**src/rtl/mem_access_unit.sv**
```systemverilog
// rtl/mem_access_unit.sv - MIPS MEM stage: SRAM-like data bus master with in-order tag FIFO
// Optional MEM_PERF_EN adds perf_loads / perf_stores / perf_wait_cycles counters.
module mem_access_unit #(
  parameter int MAX_OUTSTANDING = 2,
  parameter int TAG_AW          = 1
) (
  input  logic        clk,
  input  logic        rst,
  input  logic        in_valid,
  output logic        in_ready,
  input  logic        in_memreq,
  input  logic        in_wr,
  input  logic [1:0]  in_size,
  input  logic        in_sign,
  input  logic [31:0] in_addr,
  input  logic [31:0] in_wdata,
  input  logic        flush,
  output logic        data_req,
  output logic        data_wr,
  output logic [1:0]  data_size,
  output logic [31:0] data_addr,
  output logic [31:0] data_wdata,
  input  logic        data_addr_ok,
  input  logic        data_data_ok,
  input  logic [31:0] data_rdata,
  output logic        out_valid,
  output logic [31:0] out_rdata,
  output logic [1:0]  out_addr_err,
  output logic [31:0] out_badvaddr,
  output logic        stall
`ifdef MEM_PERF_EN
  ,
  output logic [31:0] perf_loads,
  output logic [31:0] perf_stores,
  output logic [31:0] perf_wait_cycles
`endif
);

  localparam int DEPTH = 1 << TAG_AW;
  localparam logic [3:0] MAX_CNT = 4'(MAX_OUTSTANDING);

  logic [3:0]        count;
  logic [TAG_AW-1:0] wr_ptr;
  logic [TAG_AW-1:0] rd_ptr;

  logic              tag_wr   [DEPTH];
  logic [1:0]        tag_size [DEPTH];
  logic              tag_sign [DEPTH];
  logic [1:0]        tag_off  [DEPTH];
  logic              tag_live [DEPTH];

  logic        misaligned;
  logic        bus_op;
  logic        local_ok;
  logic        local_acc;
  logic        push;
  logic        pop;
  logic        head_live;
  logic [31:0] shifted;
  logic [31:0] load_ext;

  always_comb begin
    misaligned = ((in_size == 2'd1) & in_addr[0]) |
                 ((in_size == 2'd2) & (in_addr[1:0] != 2'b00));
    bus_op     = in_memreq & ~misaligned;
    // Non-bus ops wait for an empty FIFO so completions stay in program order.
    local_ok   = (count == 4'd0) & ~flush;
    data_req   = in_valid & bus_op & ~flush & (count < MAX_CNT);
    in_ready   = bus_op ? (data_req & data_addr_ok) : local_ok;
    stall      = in_valid & ~in_ready;
    local_acc  = in_valid & ~bus_op & local_ok;
    push       = data_req & data_addr_ok;
    pop        = data_data_ok & (count != 4'd0);
    head_live  = tag_live[rd_ptr] & ~flush;
  end

  always_comb begin
    data_wr   = in_wr;
    data_size = in_size;
    data_addr = in_addr;
    case (in_size)
      2'd0:    data_wdata = {4{in_wdata[7:0]}};
      2'd1:    data_wdata = {2{in_wdata[15:0]}};
      default: data_wdata = in_wdata;
    endcase
  end

  always_comb begin
    shifted = data_rdata >> {tag_off[rd_ptr], 3'b000};
    case (tag_size[rd_ptr])
      2'd0:    load_ext = {{24{tag_sign[rd_ptr] & shifted[7]}}, shifted[7:0]};
      2'd1:    load_ext = {{16{tag_sign[rd_ptr] & shifted[15]}}, shifted[15:0]};
      default: load_ext = shifted;
    endcase
  end

  always_ff @(posedge clk or posedge rst) begin
    if (rst) begin
      count  <= 4'd0;
      wr_ptr <= '0;
      rd_ptr <= '0;
      for (int i = 0; i < DEPTH; i++) begin
        tag_wr[i]   <= 1'b0;
        tag_size[i] <= 2'd0;
        tag_sign[i] <= 1'b0;
        tag_off[i]  <= 2'd0;
        tag_live[i] <= 1'b0;
      end
    end else begin
      // Flush kills every queued tag; the responses still drain the FIFO.
      if (flush) begin
        for (int i = 0; i < DEPTH; i++) tag_live[i] <= 1'b0;
      end
      if (push) begin
        tag_wr[wr_ptr]   <= in_wr;
        tag_size[wr_ptr] <= in_size;
        tag_sign[wr_ptr] <= in_sign;
        tag_off[wr_ptr]  <= in_addr[1:0];
        tag_live[wr_ptr] <= 1'b1;
        wr_ptr           <= wr_ptr + 1'b1;
      end
      if (pop) rd_ptr <= rd_ptr + 1'b1;
      count <= count + {3'b000, push} - {3'b000, pop};
    end
  end

  always_ff @(posedge clk or posedge rst) begin
    if (rst) begin
      out_valid    <= 1'b0;
      out_rdata    <= 32'd0;
      out_addr_err <= 2'b00;
      out_badvaddr <= 32'd0;
    end else if (local_acc) begin
      out_valid    <= 1'b1;
      out_rdata    <= 32'd0;
      out_addr_err <= (in_memreq & misaligned) ? (in_wr ? 2'b10 : 2'b01) : 2'b00;
      out_badvaddr <= (in_memreq & misaligned) ? in_addr : 32'd0;
    end else if (pop & head_live) begin
      out_valid    <= 1'b1;
      out_rdata    <= tag_wr[rd_ptr] ? 32'd0 : load_ext;
      out_addr_err <= 2'b00;
      out_badvaddr <= 32'd0;
    end else begin
      out_valid    <= 1'b0;
      out_rdata    <= 32'd0;
      out_addr_err <= 2'b00;
      out_badvaddr <= 32'd0;
    end
  end

`ifdef MEM_PERF_EN
  always_ff @(posedge clk or posedge rst) begin
    if (rst) begin
      perf_loads       <= 32'd0;
      perf_stores      <= 32'd0;
      perf_wait_cycles <= 32'd0;
    end else begin
      if (pop & head_live & ~tag_wr[rd_ptr]) perf_loads <= perf_loads + 32'd1;
      if (pop & head_live & tag_wr[rd_ptr])  perf_stores <= perf_stores + 32'd1;
      if ((count != 4'd0) & ~data_data_ok)   perf_wait_cycles <= perf_wait_cycles + 32'd1;
    end
  end
`endif

endmodule
```
**config.mk**
```make
export PLATFORM = ihp-sg13g2
export DESIGN_NAME = mem_access_unit
export DESIGN_NICKNAME = d
export VERILOG_FILES = /design/src/rtl/mem_access_unit.sv
export SDC_FILE = /design/constraint.sdc
export NUM_CORES = 1
export LEC_CHECK = 0
export BUFFER_PORTS_ARGS = -buffer_cell sg13g2_buf_2
export CORE_MARGIN = 30
export CORE_UTILIZATION = 35
export CTS_BUF_LIST = sg13g2_buf_16
export CTS_CLUSTER_SIZE = 4
export DETAILED_ROUTE_END_ITERATION = 16
export PLACE_DENSITY = 0.71
export SLEW_MARGIN = 0
export SYNTH_ARGS = -nofsm -noshare
export SYNTH_HDL_FRONTEND = slang
export SYNTH_SLANG_ARGS = --single-unit
```
**constraint.sdc**
```tcl
create_clock -name clk -period 1.7 [get_ports clk]
set_input_delay 0.085 -clock clk [delete_from_list [all_inputs] [get_ports clk]]
set_output_delay 0.085 -clock clk [all_outputs]
set_load 0.02 [all_outputs]
```
# Word-level counts from Yosys, hierarchy flattened
# Cells that the tools add are included.
# totals
regBits	87
elab_cells	98
# classes
eq_ne	3
n_bitwise	25
reduce_logical	6
add_sub_neg	4
mux	38
shift	1
magnitude_cmp	4
# op_table
op	count
$mux 32	5
$pmux 32 s2	2
$shr 32x5->32	1
$mux 2	12
$and 1x1->1	17
$mux 1	13
$bwmux 4	2
$add 4x1->4	1
$bwmux 2	2
$eq 2x1->1 const B	2
$ge 2x2->1 const B	2
$logic_not 2->1	2
$logic_not 4->1	1
$lt 4x2->1 const B	1
$not 1->1	4
$not 1->2	2
$reduce_bool 4->1	1
$sub 4x1->4	1
$add 1x1->1 const B	2
$demux 2 s1	1
$eq 2x2->1 const B	1
$lt 2x1->1 const B	1
$or 2x2->2	1
$reduce_bool 2->1	1
3 further kinds	3

# Logic depth before layout (Yosys ltp)
# Gate-level depths: netlist (run 1).
# logic_depth
depth_word	12
mapped_depth	9
ltp_nobuf	5

# Least setup slack after synthesis (run 1)
# No wires, ideal clock.
# synth_path
kind	register -> register
startpoint	reg rd_ptr
endpoint	reg out_rdata[21]
n_path_buf	4
setup_slack_ns	0.471
arrival_time_ns	1.107
synth_period_minus_slack_ns	1.229
stages_incl_launch_ff	10
cell_sequence	dfrbpq_1 -> buf_8 -> mux2_1 -> buf_4 -> mux2_1 -> a22oi_1 -> nand3_1 -> buf_2 -> buf_4 -> nand3_1
# synth_via
elab_chain_cells	10
elab_cells_between_ends	27
classes_between	eq/ne: 1; shift: 1; mux: 19; bitwise: 5; reduce/logical: 1
# synth_rtl
item	line	source
from (decl)	44	logic [TAG_AW-1:0] rd_ptr;
from (signal assigned)	122	if (pop) rd_ptr <= rd_ptr + 1'b1;
$not 1->2 (implied by the code) (*)	-	
$mux 2 (implied by the code) (3 in a row)	89	shifted = data_rdata >> {tag_off[rd_ptr], 3'b000};
$shr 32x5->32	89	
$and 1x1->1, on equally long branches	92, 91	
$pmux 32 s2	90	case (tag_size[rd_ptr])
$mux 32	140	out_rdata <= tag_wr[rd_ptr] ? 32'd0 : load_ext;
$mux 32 (*)	138	end else if (pop & head_live) begin
$mux 32 (*)	133	end else if (local_acc) begin
to (signal assigned)	140	
to (decl)	27	output logic [31:0] out_rdata,
# Mark *: on every way between the ends. The rest lies on a longest branch, timed or not. The select of a mux whose other input is x is not followed.
# A chain may end at the register's enable or synchronous reset.

# Worst setup path after layout (run 1)
# layout_path
startpoint	reg rd_ptr
endpoint	reg out_rdata[29]
# Same word-level chain as after synthesis.

==> results.toml, run 1 <==
[place]
portBuffers = 243
hpwlAfterDp_um = 20100
place_area_mm2 = 0.009919
place.gp.congestion = 0.6346

[cts]
worstSkewPairLatency_ps = 210
path_clk_slew_ps = 20
cts_hold_buf = 0
clock_path_buffers = 2
cts_setup_buffers = 0
clkSinkCount = 87
cts-root-buf = "buf_16"
cts-resized-gates = 0
cts_buffers = 17
cts_tree = "done"
htreeDepth = 4

[cells_and_area]
n_antenna_cell = 0
final_nets = 791
drive_gt1_share_pct = 39.07
fin_util_pct = 48.79
fin_area_mm2 = 0.01077
area_growth_pct = 36.36

[yosys]
yosys.area.top_type = "dfrbpq_1"
syn_area_per_cell_um2 = 17.87
synth_fp_nets = 549
ys_types = 28
synth.yosys.warnings = 1
synth_top_cell_area_share_pct = 53.95
netlist_top_cells_area = "dfrbpq_1 54%, mux2_1 12%, buf_1 5.3%"
synth_seq_area_share_pct = 53.95
netlist_instances = 442
ys_ff_latch = 87
synth_area_mm2 = 0.007900

[setup_path]
arrival_ps = 1580
criticalPathCategory = "reg -> reg"
worst_setup_path_start_kind = "register"
crit_fanout = 8
startpoint = "rd_ptr"
crit_required_ps = 1770
r2r-start = "rd_ptr"
end_kind = "register"

[global_routing]
first_global_vias = 4242
grt_start_max_net_pins = 17
grt.overflow.total = 0
track_usage_pct = 6.862
antenna_found_initial = 0
grt_first_pass_wirelength_um = 33210

[timing]
slew_headroom_pct = 81.61
hold_viol_final = 0
skew_ps = 7.691
fin_crit_sh_pct = 88.32
worstMarginPinSlew_ps = 461.1
setup_tns_ps = 0
fmax_ghz = 0.6660
maxSlewViolCount = 0
fin_hold_ws_ps = 29.21
rsz0062_at_grt = "false"
setup_viol = 0
drv_fanout = 1
fin_crit_ps = 1501

[detailed_routing]
routedWlPerCell_um = 33.59
wirelength_um = 23210
num_vias = 3883
drtIter0Drc = 174
avgViaCountPerCell = 5.619
drc_errors = 0
first_pass_iters = 4
final_antenna_net_count = 0

[power_and_ir_drop]
p_clk_share_pct = 31.6
finalPower_mw = 6.623
p_sw_share_pct = 22.03
vdd_drop_max_uv = 6515
power.switching_mw = 1.459
pwr-share-seq_pct = 47.2
powerDensity_mw_per_mm2 = 614.9
share_comb_of_total_power_pct = 21.2
power_leakage_nw = 786.9
intPower_mw = 5.164

[die]
die_area_mm2 = 0.04420
die_w_um = 210.2
ios = 244
row_count = 39
nWellTaps = 0
die_y_um = 210.2
coreArea_mm2 = 0.02208
floorplan.initialDensity_pct = 35.78

[outcome]
outcome = "complete, but fails checks"
violations = "max-fanout violations"

[hold_path]
hold_start = "in_addr[4]"
worstHoldPathType = "in -> reg"

[flow_run]
cap_violations = 0
[synthesized netlist by cell type]
cell type	n
inv_1	13
a22oi_1	12
and2_1	37
a221oi_1	2
a21o_1	2
nor2_1	20
nor3_2	1
a21oi_1	21
nand2_1	17
or2_1	4
nor2b_1	23
buf_1	58
nand2b_1	6
buf_4	3
o21ai_1	18
nand4_1	1
a21oi_2	2
or4_1	2
nand3_1	34
nor3_1	12
xnor2_1	3
nor4_2	1
mux2_1	54
inv_2	1
buf_2	5
nand3b_1	1
dfrbpq_1	87
buf_8	2
[routing by layer]
layer | wire length [um] | up-vias | GRT usage, % | part of all wire (%)
Metal5 | 0 | - | 0 | 0
Metal4 | 315 | 0 | 0 | 1.4
Metal3 | 11830 | 57 | 12.48 | 51
Metal2 | 11070 | 1802 | 15.20 | 48
Metal1 | - | 2024 | - | -
[worst paths after layout]
path / endpoint / slack, ps / depth (start not counted)
max in group asynchronous: out_rdata[4] / 1050 / 5
min in group asynchronous: out_rdata[31] / 110 / 2
hold reg to reg: tag_live[1] / 300 / 2
setup reg to reg: out_rdata[29] / 200 / 8
setup / recovery: out_rdata[29] / 200 / 8
hold / removal: out_badvaddr[4] / 30 / 2
[state kept, by name, summed over array words and instances, names as in the netlist]
name,count
out_badvaddr,32
out_rdata,32
count,4
tag_off,4
tag_size,4
out_addr_err,2
tag_live,2
tag_sign,2
tag_wr,2
out_valid,1
rd_ptr,1
wr_ptr,1
[placed cells by master (no fill, tap or decap), drive strengths merged]
cell type and instances:
buf 306, dfrbpq 87, mux2 54, and2 37
nand3 34, nor2b 23, a21oi 23, inv 23
nor2 20, o21ai 18, nand2 17, nor3 13
a22oi 12, nand2b 6, or2 4, xnor2 3
a221oi 2, or4 2, a21o 2, dlygate4sd3 2
nor4 1, nand4 1, nand3b 1
[logic make-up after synthesis]
family | count (synthesis) | synth area share [%]
compound gates | 57 | 7.183
xor+xnor | 3 | 0.5512
buf+inv | 82 | 8.039
flops | 87 | 53.95
mux | 54 | 12.40
simple gates | 159 | 17.87
[area by class of cell]
| class | instances | area, um2 |
|---|---|---|
| inverter | 14 | 79.83 |
| multi-input combinational | 273 | 3003 |
| fill | 1268 | 11310 |
| sequential | 87 | 4262 |
| clock inverter | 9 | 48.99 |
| timing repair buffer | 291 | 2607 |
| clock buffer | 17 | 771.1 |
[stage by stage]
step           setup slack, ps  std cells
2_1_floorplan            471.0        442
3_3_place_gp             299.9        663
3_5_place_dp             209.0        663
4_1_cts                  222.1        689
5_1_grt                  77.91        691
6_report                 198.5        691
[power groups by stage]
stage          combinational, mW  sequential [mW]  clock (mW)
2_1_floorplan               1.08             3.11           0
3_3_place_gp                1.37             3.14           0
3_5_place_dp                1.39             3.15           0
4_1_cts                     1.40             3.13        2.13
5_1_grt                     1.53             3.15        2.21
6_report                    1.40             3.13        2.09
[critical path, cell delays in order, from the launching register on]
cell and delay [ps]:
dfrbpq_1 240, buf_1 170, buf_1 130, nor2_1 60, o21ai_1 40, a22oi_1 100
o21ai_1 360, buf_8 180, nand3_1 100
Power figures use the tool's default switching activity.
==> run 2, diff against run 1 <==
CORE_ASPECT_RATIO = 1.25   (was not set)
==> results.toml, run 2 (synthesized netlist as in run 1, its figures left out) <==
[detailed_routing]
metal2_length_um = 12250
wirelength_um = 23210
final_antenna_net_count = 0
route.metal3.wl_um = 10480
num_vias = 3879
routedWlPerCell_um = 33.69
first_pass_iters = 4
avgViaCountPerCell = 5.630
drc_errors = 0
route.metal4.wl_um = 475
drtIter0Drc = 143

[die]
die_w_um = 194.4
nWellTaps = 0
die_y_um = 228.0
floorplan.initialDensity_pct = 35.47
row_count = 44
die_area_mm2 = 0.04431
coreArea_mm2 = 0.02227
ios = 244

[setup_path]
reg2reg_depth = 7
arrival_ps = 1460
worst_setup_path_start_kind = "register"
startpoint = "rd_ptr"
r2r-start = "rd_ptr"
crit_required_ps = 1790
slowest_stage = "dfrbpq_1"
r2r_slack_ps = 320
crit_fanout = 8
path_cells = "buf_1 > buf_1 > mux2_1 > a22oi_1 > nand3_1 > buf_1 > nand3_1"
criticalPathCategory = "reg -> reg"
cpPeakStageDelay_ps = 240
crit_top_cell = "buf_1"
reg2reg_to = "out_rdata[25]"
endpoint = "out_rdata[25]"
end_kind = "register"

[hold_path]
worstHoldPathType = "in -> reg"

[global_routing]
track_usage_pct = 6.884
grt.overflow.total = 0
first_global_vias = 4044
antenna_found_initial = 0
grt_first_pass_wirelength_um = 32440
grt_start_max_net_pins = 17

[cts]
cts-resized-gates = 0
cts_setup_buffers = 0
clkSinkCount = 87
worstSkewPairLatency_ps = 210
cts_tree = "done"
path_clk_slew_ps = 30
cts_buffers = 17
cts_hold_buf = 0
clock_path_buffers = 2
cts-root-buf = "buf_16"
htreeDepth = 4

[timing]
fin_crit_sh_pct = 80.95
slew_headroom_pct = 80.12
setup_viol = 0
worstMarginPinSlew_ps = 498.5
maxSlewViolCount = 0
setup_tns_ps = 0
fin_crit_ps = 1376
drv_fanout = 1
rsz0062_at_grt = "false"
skew_ps = 2.955
fmax_ghz = 0.7267
fin_ws_ps = 323.9
hold_viol_final = 0

[place]
place_inst = 663
place_ws_ps = 320.4
portBuffers = 243
hpwlAfterDp_um = 20080
place.gp.congestion = 0.6296
place_area_mm2 = 0.009892

[cells_and_area]
drive_gt1_share_pct = 39.33
n_antenna_cell = 0
top_regs = "out_badvaddr (32), out_rdata (32)"
fillCellCount = 1265
final_common_cell = "buf_2"
final_cell_mix = "248 x buf_2, 87 x dfrbpq_1, 54 x mux2_1, 41 x buf_1, 37 x and2_1"
fin_area_mm2 = 0.01071
final_nets = 789
final_cells = 689
area_growth_pct = 35.60

[power_and_ir_drop]
power.switching_mw = 1.450
powerDensity_mw_per_mm2 = 617.7
power_leakage_nw = 807.3
p_clk_share_pct = 31.4
intPower_mw = 5.166
pwr-share-seq_pct = 47.2
vdd_drop_max_uv = 8330
p_sw_share_pct = 21.92
share_comb_of_total_power_pct = 21.4
finalPower_mw = 6.617

[flow_run]
cap_violations = 0

[outcome]
violations = "max-fanout violations"
outcome = "complete, but fails checks"
[run 2: cell types whose count changed in the layout (fill, tap and decap cells not counted), sizes merged]
cell | before | now
dlygate4sd3 | 2 | 0
[run 2: layout make-up]
class	count	area, um2	area share (%)
flip-flops and latches	87	4262	39.79
multi-input cells	273	3003	28.03
repair buffers	289	2547	23.78
clock buffers	17	771.1	7.199
inverters	14	79.83	0.7453
clock inverters	9	48.99	0.4573
[run 2: worst min path at each step]
stage                 from          endpoint  slack (ps)  cells after the start
2_1_floorplan        in_wr   out_addr_err[0]         140                      1
3_3_place_gp   in_addr[21]  out_badvaddr[21]         240                      2
3_5_place_dp   in_addr[11]  out_badvaddr[11]         240                      2
4_1_cts         in_addr[8]   out_badvaddr[8]           6                      2
5_1_grt        in_addr[18]  out_badvaddr[18]           5                      2
6_report        in_addr[8]   out_badvaddr[8]          30                      2
[run 2: power by group through the flow]
stage               sequential, mW  combinational [mW]  clock (mW)
floorplan                     3.11                1.08           0
global placement              3.14                1.37           0
detailed placement            3.14                1.40           0
CTS                           3.12                1.41        2.11
global route                  3.14                1.54        2.18
finish                        3.12                1.42        2.08
[run 2: per-layer routing]
layer	global-route usage, %	up-vias	part of all wire, %
Metal1	-	2018	-
Metal2	17.42	1786	53
Metal3	10.69	75	45
Metal4	0.1208	0	2.0
Metal5	0	-	0
[run 2: per-stage QoR]
stage / util [%] / hold WS, ps
after detailed placement: 44.41 / 243.6
after CTS: 48.09 / 5.846
after global routing: 48.09 / 4.792
final: 48.09 / 29.33
after floorplan: - / 137.8
after global placement: 44.41 / 241.8
[run 2: critical path, delay by kind of cell, from the launching register on]
family                 cells  cell delay, ps
and+or+nand+nor            2             240
AOI/OAI and AO/OA          1             140
muxes                      1             180
buffers and inverters      3             460
DFF                        1             240
==> run 3, diff against run 2 <==
clock period = 1.1 ns   (was 1.7 ns; I/O delays follow)
==> results.toml, run 3 (synthesized netlist as in run 1, its figures left out) <==
[cts]
cts_buffers = 17
cts_tree = "done"
worstSkewPairLatency_ps = 220
clock_path_buffers = 2
cts-root-buf = "buf_16"
clkSinkCount = 87
path_clk_slew_ps = 20
htreeDepth = 4

[flow_run]
cap_violations = 0

[timing]
rsz0062_at_grt = "true"
setup_viol = 33
slew_headroom_pct = 91.11
fin_hold_ws_ps = 13.02
fin_crit_sh_pct = 106.6
fin_crit_ps = 1173
maxSlewViolCount = 0
skew_ps = 6.787
hold_viol_final = 0
drv_fanout = 1
worstMarginPinSlew_ps = 222.8
fmax_ghz = 0.8527
fin_ws_ps = -72.78

[hold_path]
worstHoldPathType = "in -> reg"
holdPathStages = 2

[cells_and_area]
n_antenna_cell = 0
final_cell_mix = "264 x buf_2, 86 x dfrbpq_1, 56 x buf_1, 52 x mux2_1, 37 x and2_1"
fillCellCount = 1187
final_nets = 875
final_common_cell = "buf_2"
drive_gt1_share_pct = 43.10
final_cells = 775
area_growth_pct = 53.40
top_regs = "out_badvaddr (32), out_rdata (32)"

[place]
portBuffers = 243
place.gp.congestion = 0.6304
hpwlAfterDp_um = 20740
place_ws_ps = -97.13
place_inst = 709

[die]
die_area_mm2 = 0.04431
nWellTaps = 0
floorplan.initialDensity_pct = 35.47
coreArea_mm2 = 0.02227
die_y_um = 228.0
row_count = 44
die_w_um = 194.4
ios = 244

[setup_path]
arrival_ps = 1270
criticalPathCategory = "reg -> reg"
crit_required_ps = 1190
crit_fanout = 8
path_buf_inv = 2
slowest_stage = "dfrbpq_2"
end_kind = "register"
path_cells = "buf_8 > nand2b_1 > or2_1 > a221oi_1 > o21ai_1 > buf_2 > nand3_1"
worst_setup_path_start_kind = "register"
path_delay_family = "compound AO/OA/AOI/OAI gates"
cpPeakStageDelay_ps = 200
path_depth = 7
reg2reg_depth = 7

[detailed_routing]
wirelength_um = 25250
final_antenna_net_count = 0
avgViaCountPerCell = 5.316
route.metal4.wl_um = 559
metal2_length_um = 13800
route.metal3.wl_um = 10890
num_vias = 4120
drtIter0Drc = 244
routedWlPerCell_um = 32.58
first_pass_iters = 4
drc_errors = 0

[outcome]
violations = "max-fanout violations, negative setup slack"
outcome = "complete, but fails checks"

[global_routing]
grt_first_pass_wirelength_um = 34920
grt.overflow.total = 0
grt_start_max_net_pins = 17
first_global_vias = 4324
antenna_found_initial = 0
track_usage_pct = 7.389

[power_and_ir_drop]
power_leakage_nw = 747.0
finalPower_mw = 11.03
powerDensity_mw_per_mm2 = 910.4
vdd_drop_max_uv = 10270
-- run 3: changes by cell type in the layout (fill, tap and decap cells not counted), moves of 9 or more --
cell           change
nor3_1             -9
buf_1             +15
buf_8             +17
dlygate4sd3_1     +30
buf_2             +16
nor3_2             +9
-- run 3: what timing repair did --
item / CTS / global route
hold endpoints to repair: 28 / 2
hold buffers: 28 / 2
gates cloned: 0 / 0
resized for setup: 17 / 28
setup buffers: 7 / 4
pin swaps: 4 / 26
endpoints found under the setup margin: 59 / 73
-- run 3: layer usage --
| layer | track usage, % | up-vias | share of wire, % |
|---|---|---|---|
| Metal1 | - | 2188 | - |
| Metal2 | 19.10 | 1848 | 55 |
| Metal3 | 11.17 | 84 | 43 |
| Metal4 | 0.1006 | 0 | 2.2 |
| Metal5 | 0 | - | 0 |
-- run 3: path summary, 6_finish.rpt --
path | startpoint | endpoint | slack (ps)
setup / recovery | rd_ptr | out_rdata[16] | -70
min in group asynchronous | rst | out_badvaddr[26] | 100
max in group asynchronous | rst | out_badvaddr[9] | 620
hold / removal | in_wr | out_addr_err[0] | 10
setup reg to reg | rd_ptr | out_rdata[16] | -70
hold reg to reg | wr_ptr | wr_ptr | 280
-- run 3: through the flow --
step                      TNS [ps]  area (um2)  utilization (%)
after floorplan              -1334        7923                -
after global placement      -638.5       10440            46.86
after detailed placement     -2728       10440            46.86
after CTS                   -772.2       11890            53.40
after global routing         -4332       12120            54.41
final                        -1215       12120            54.41
-- run 3: cell type report --
class	instances	area [um2]	share of cell area, %
clock buffers	17	771.1	6.363
clock inverters	9	48.99	0.4043
inverters	14	79.83	0.6588
multi-input cells	273	3115	25.71
flip-flops and latches	87	4264	35.18
repair buffers	375	3839	31.68
-- run 3: power by group --
group / internal, mW / switching, mW
sequential: 4.66 / 0.139
combinational: 1.63 / 1.37
clock: 2.25 / 0.982
total: 8.54 / 2.49
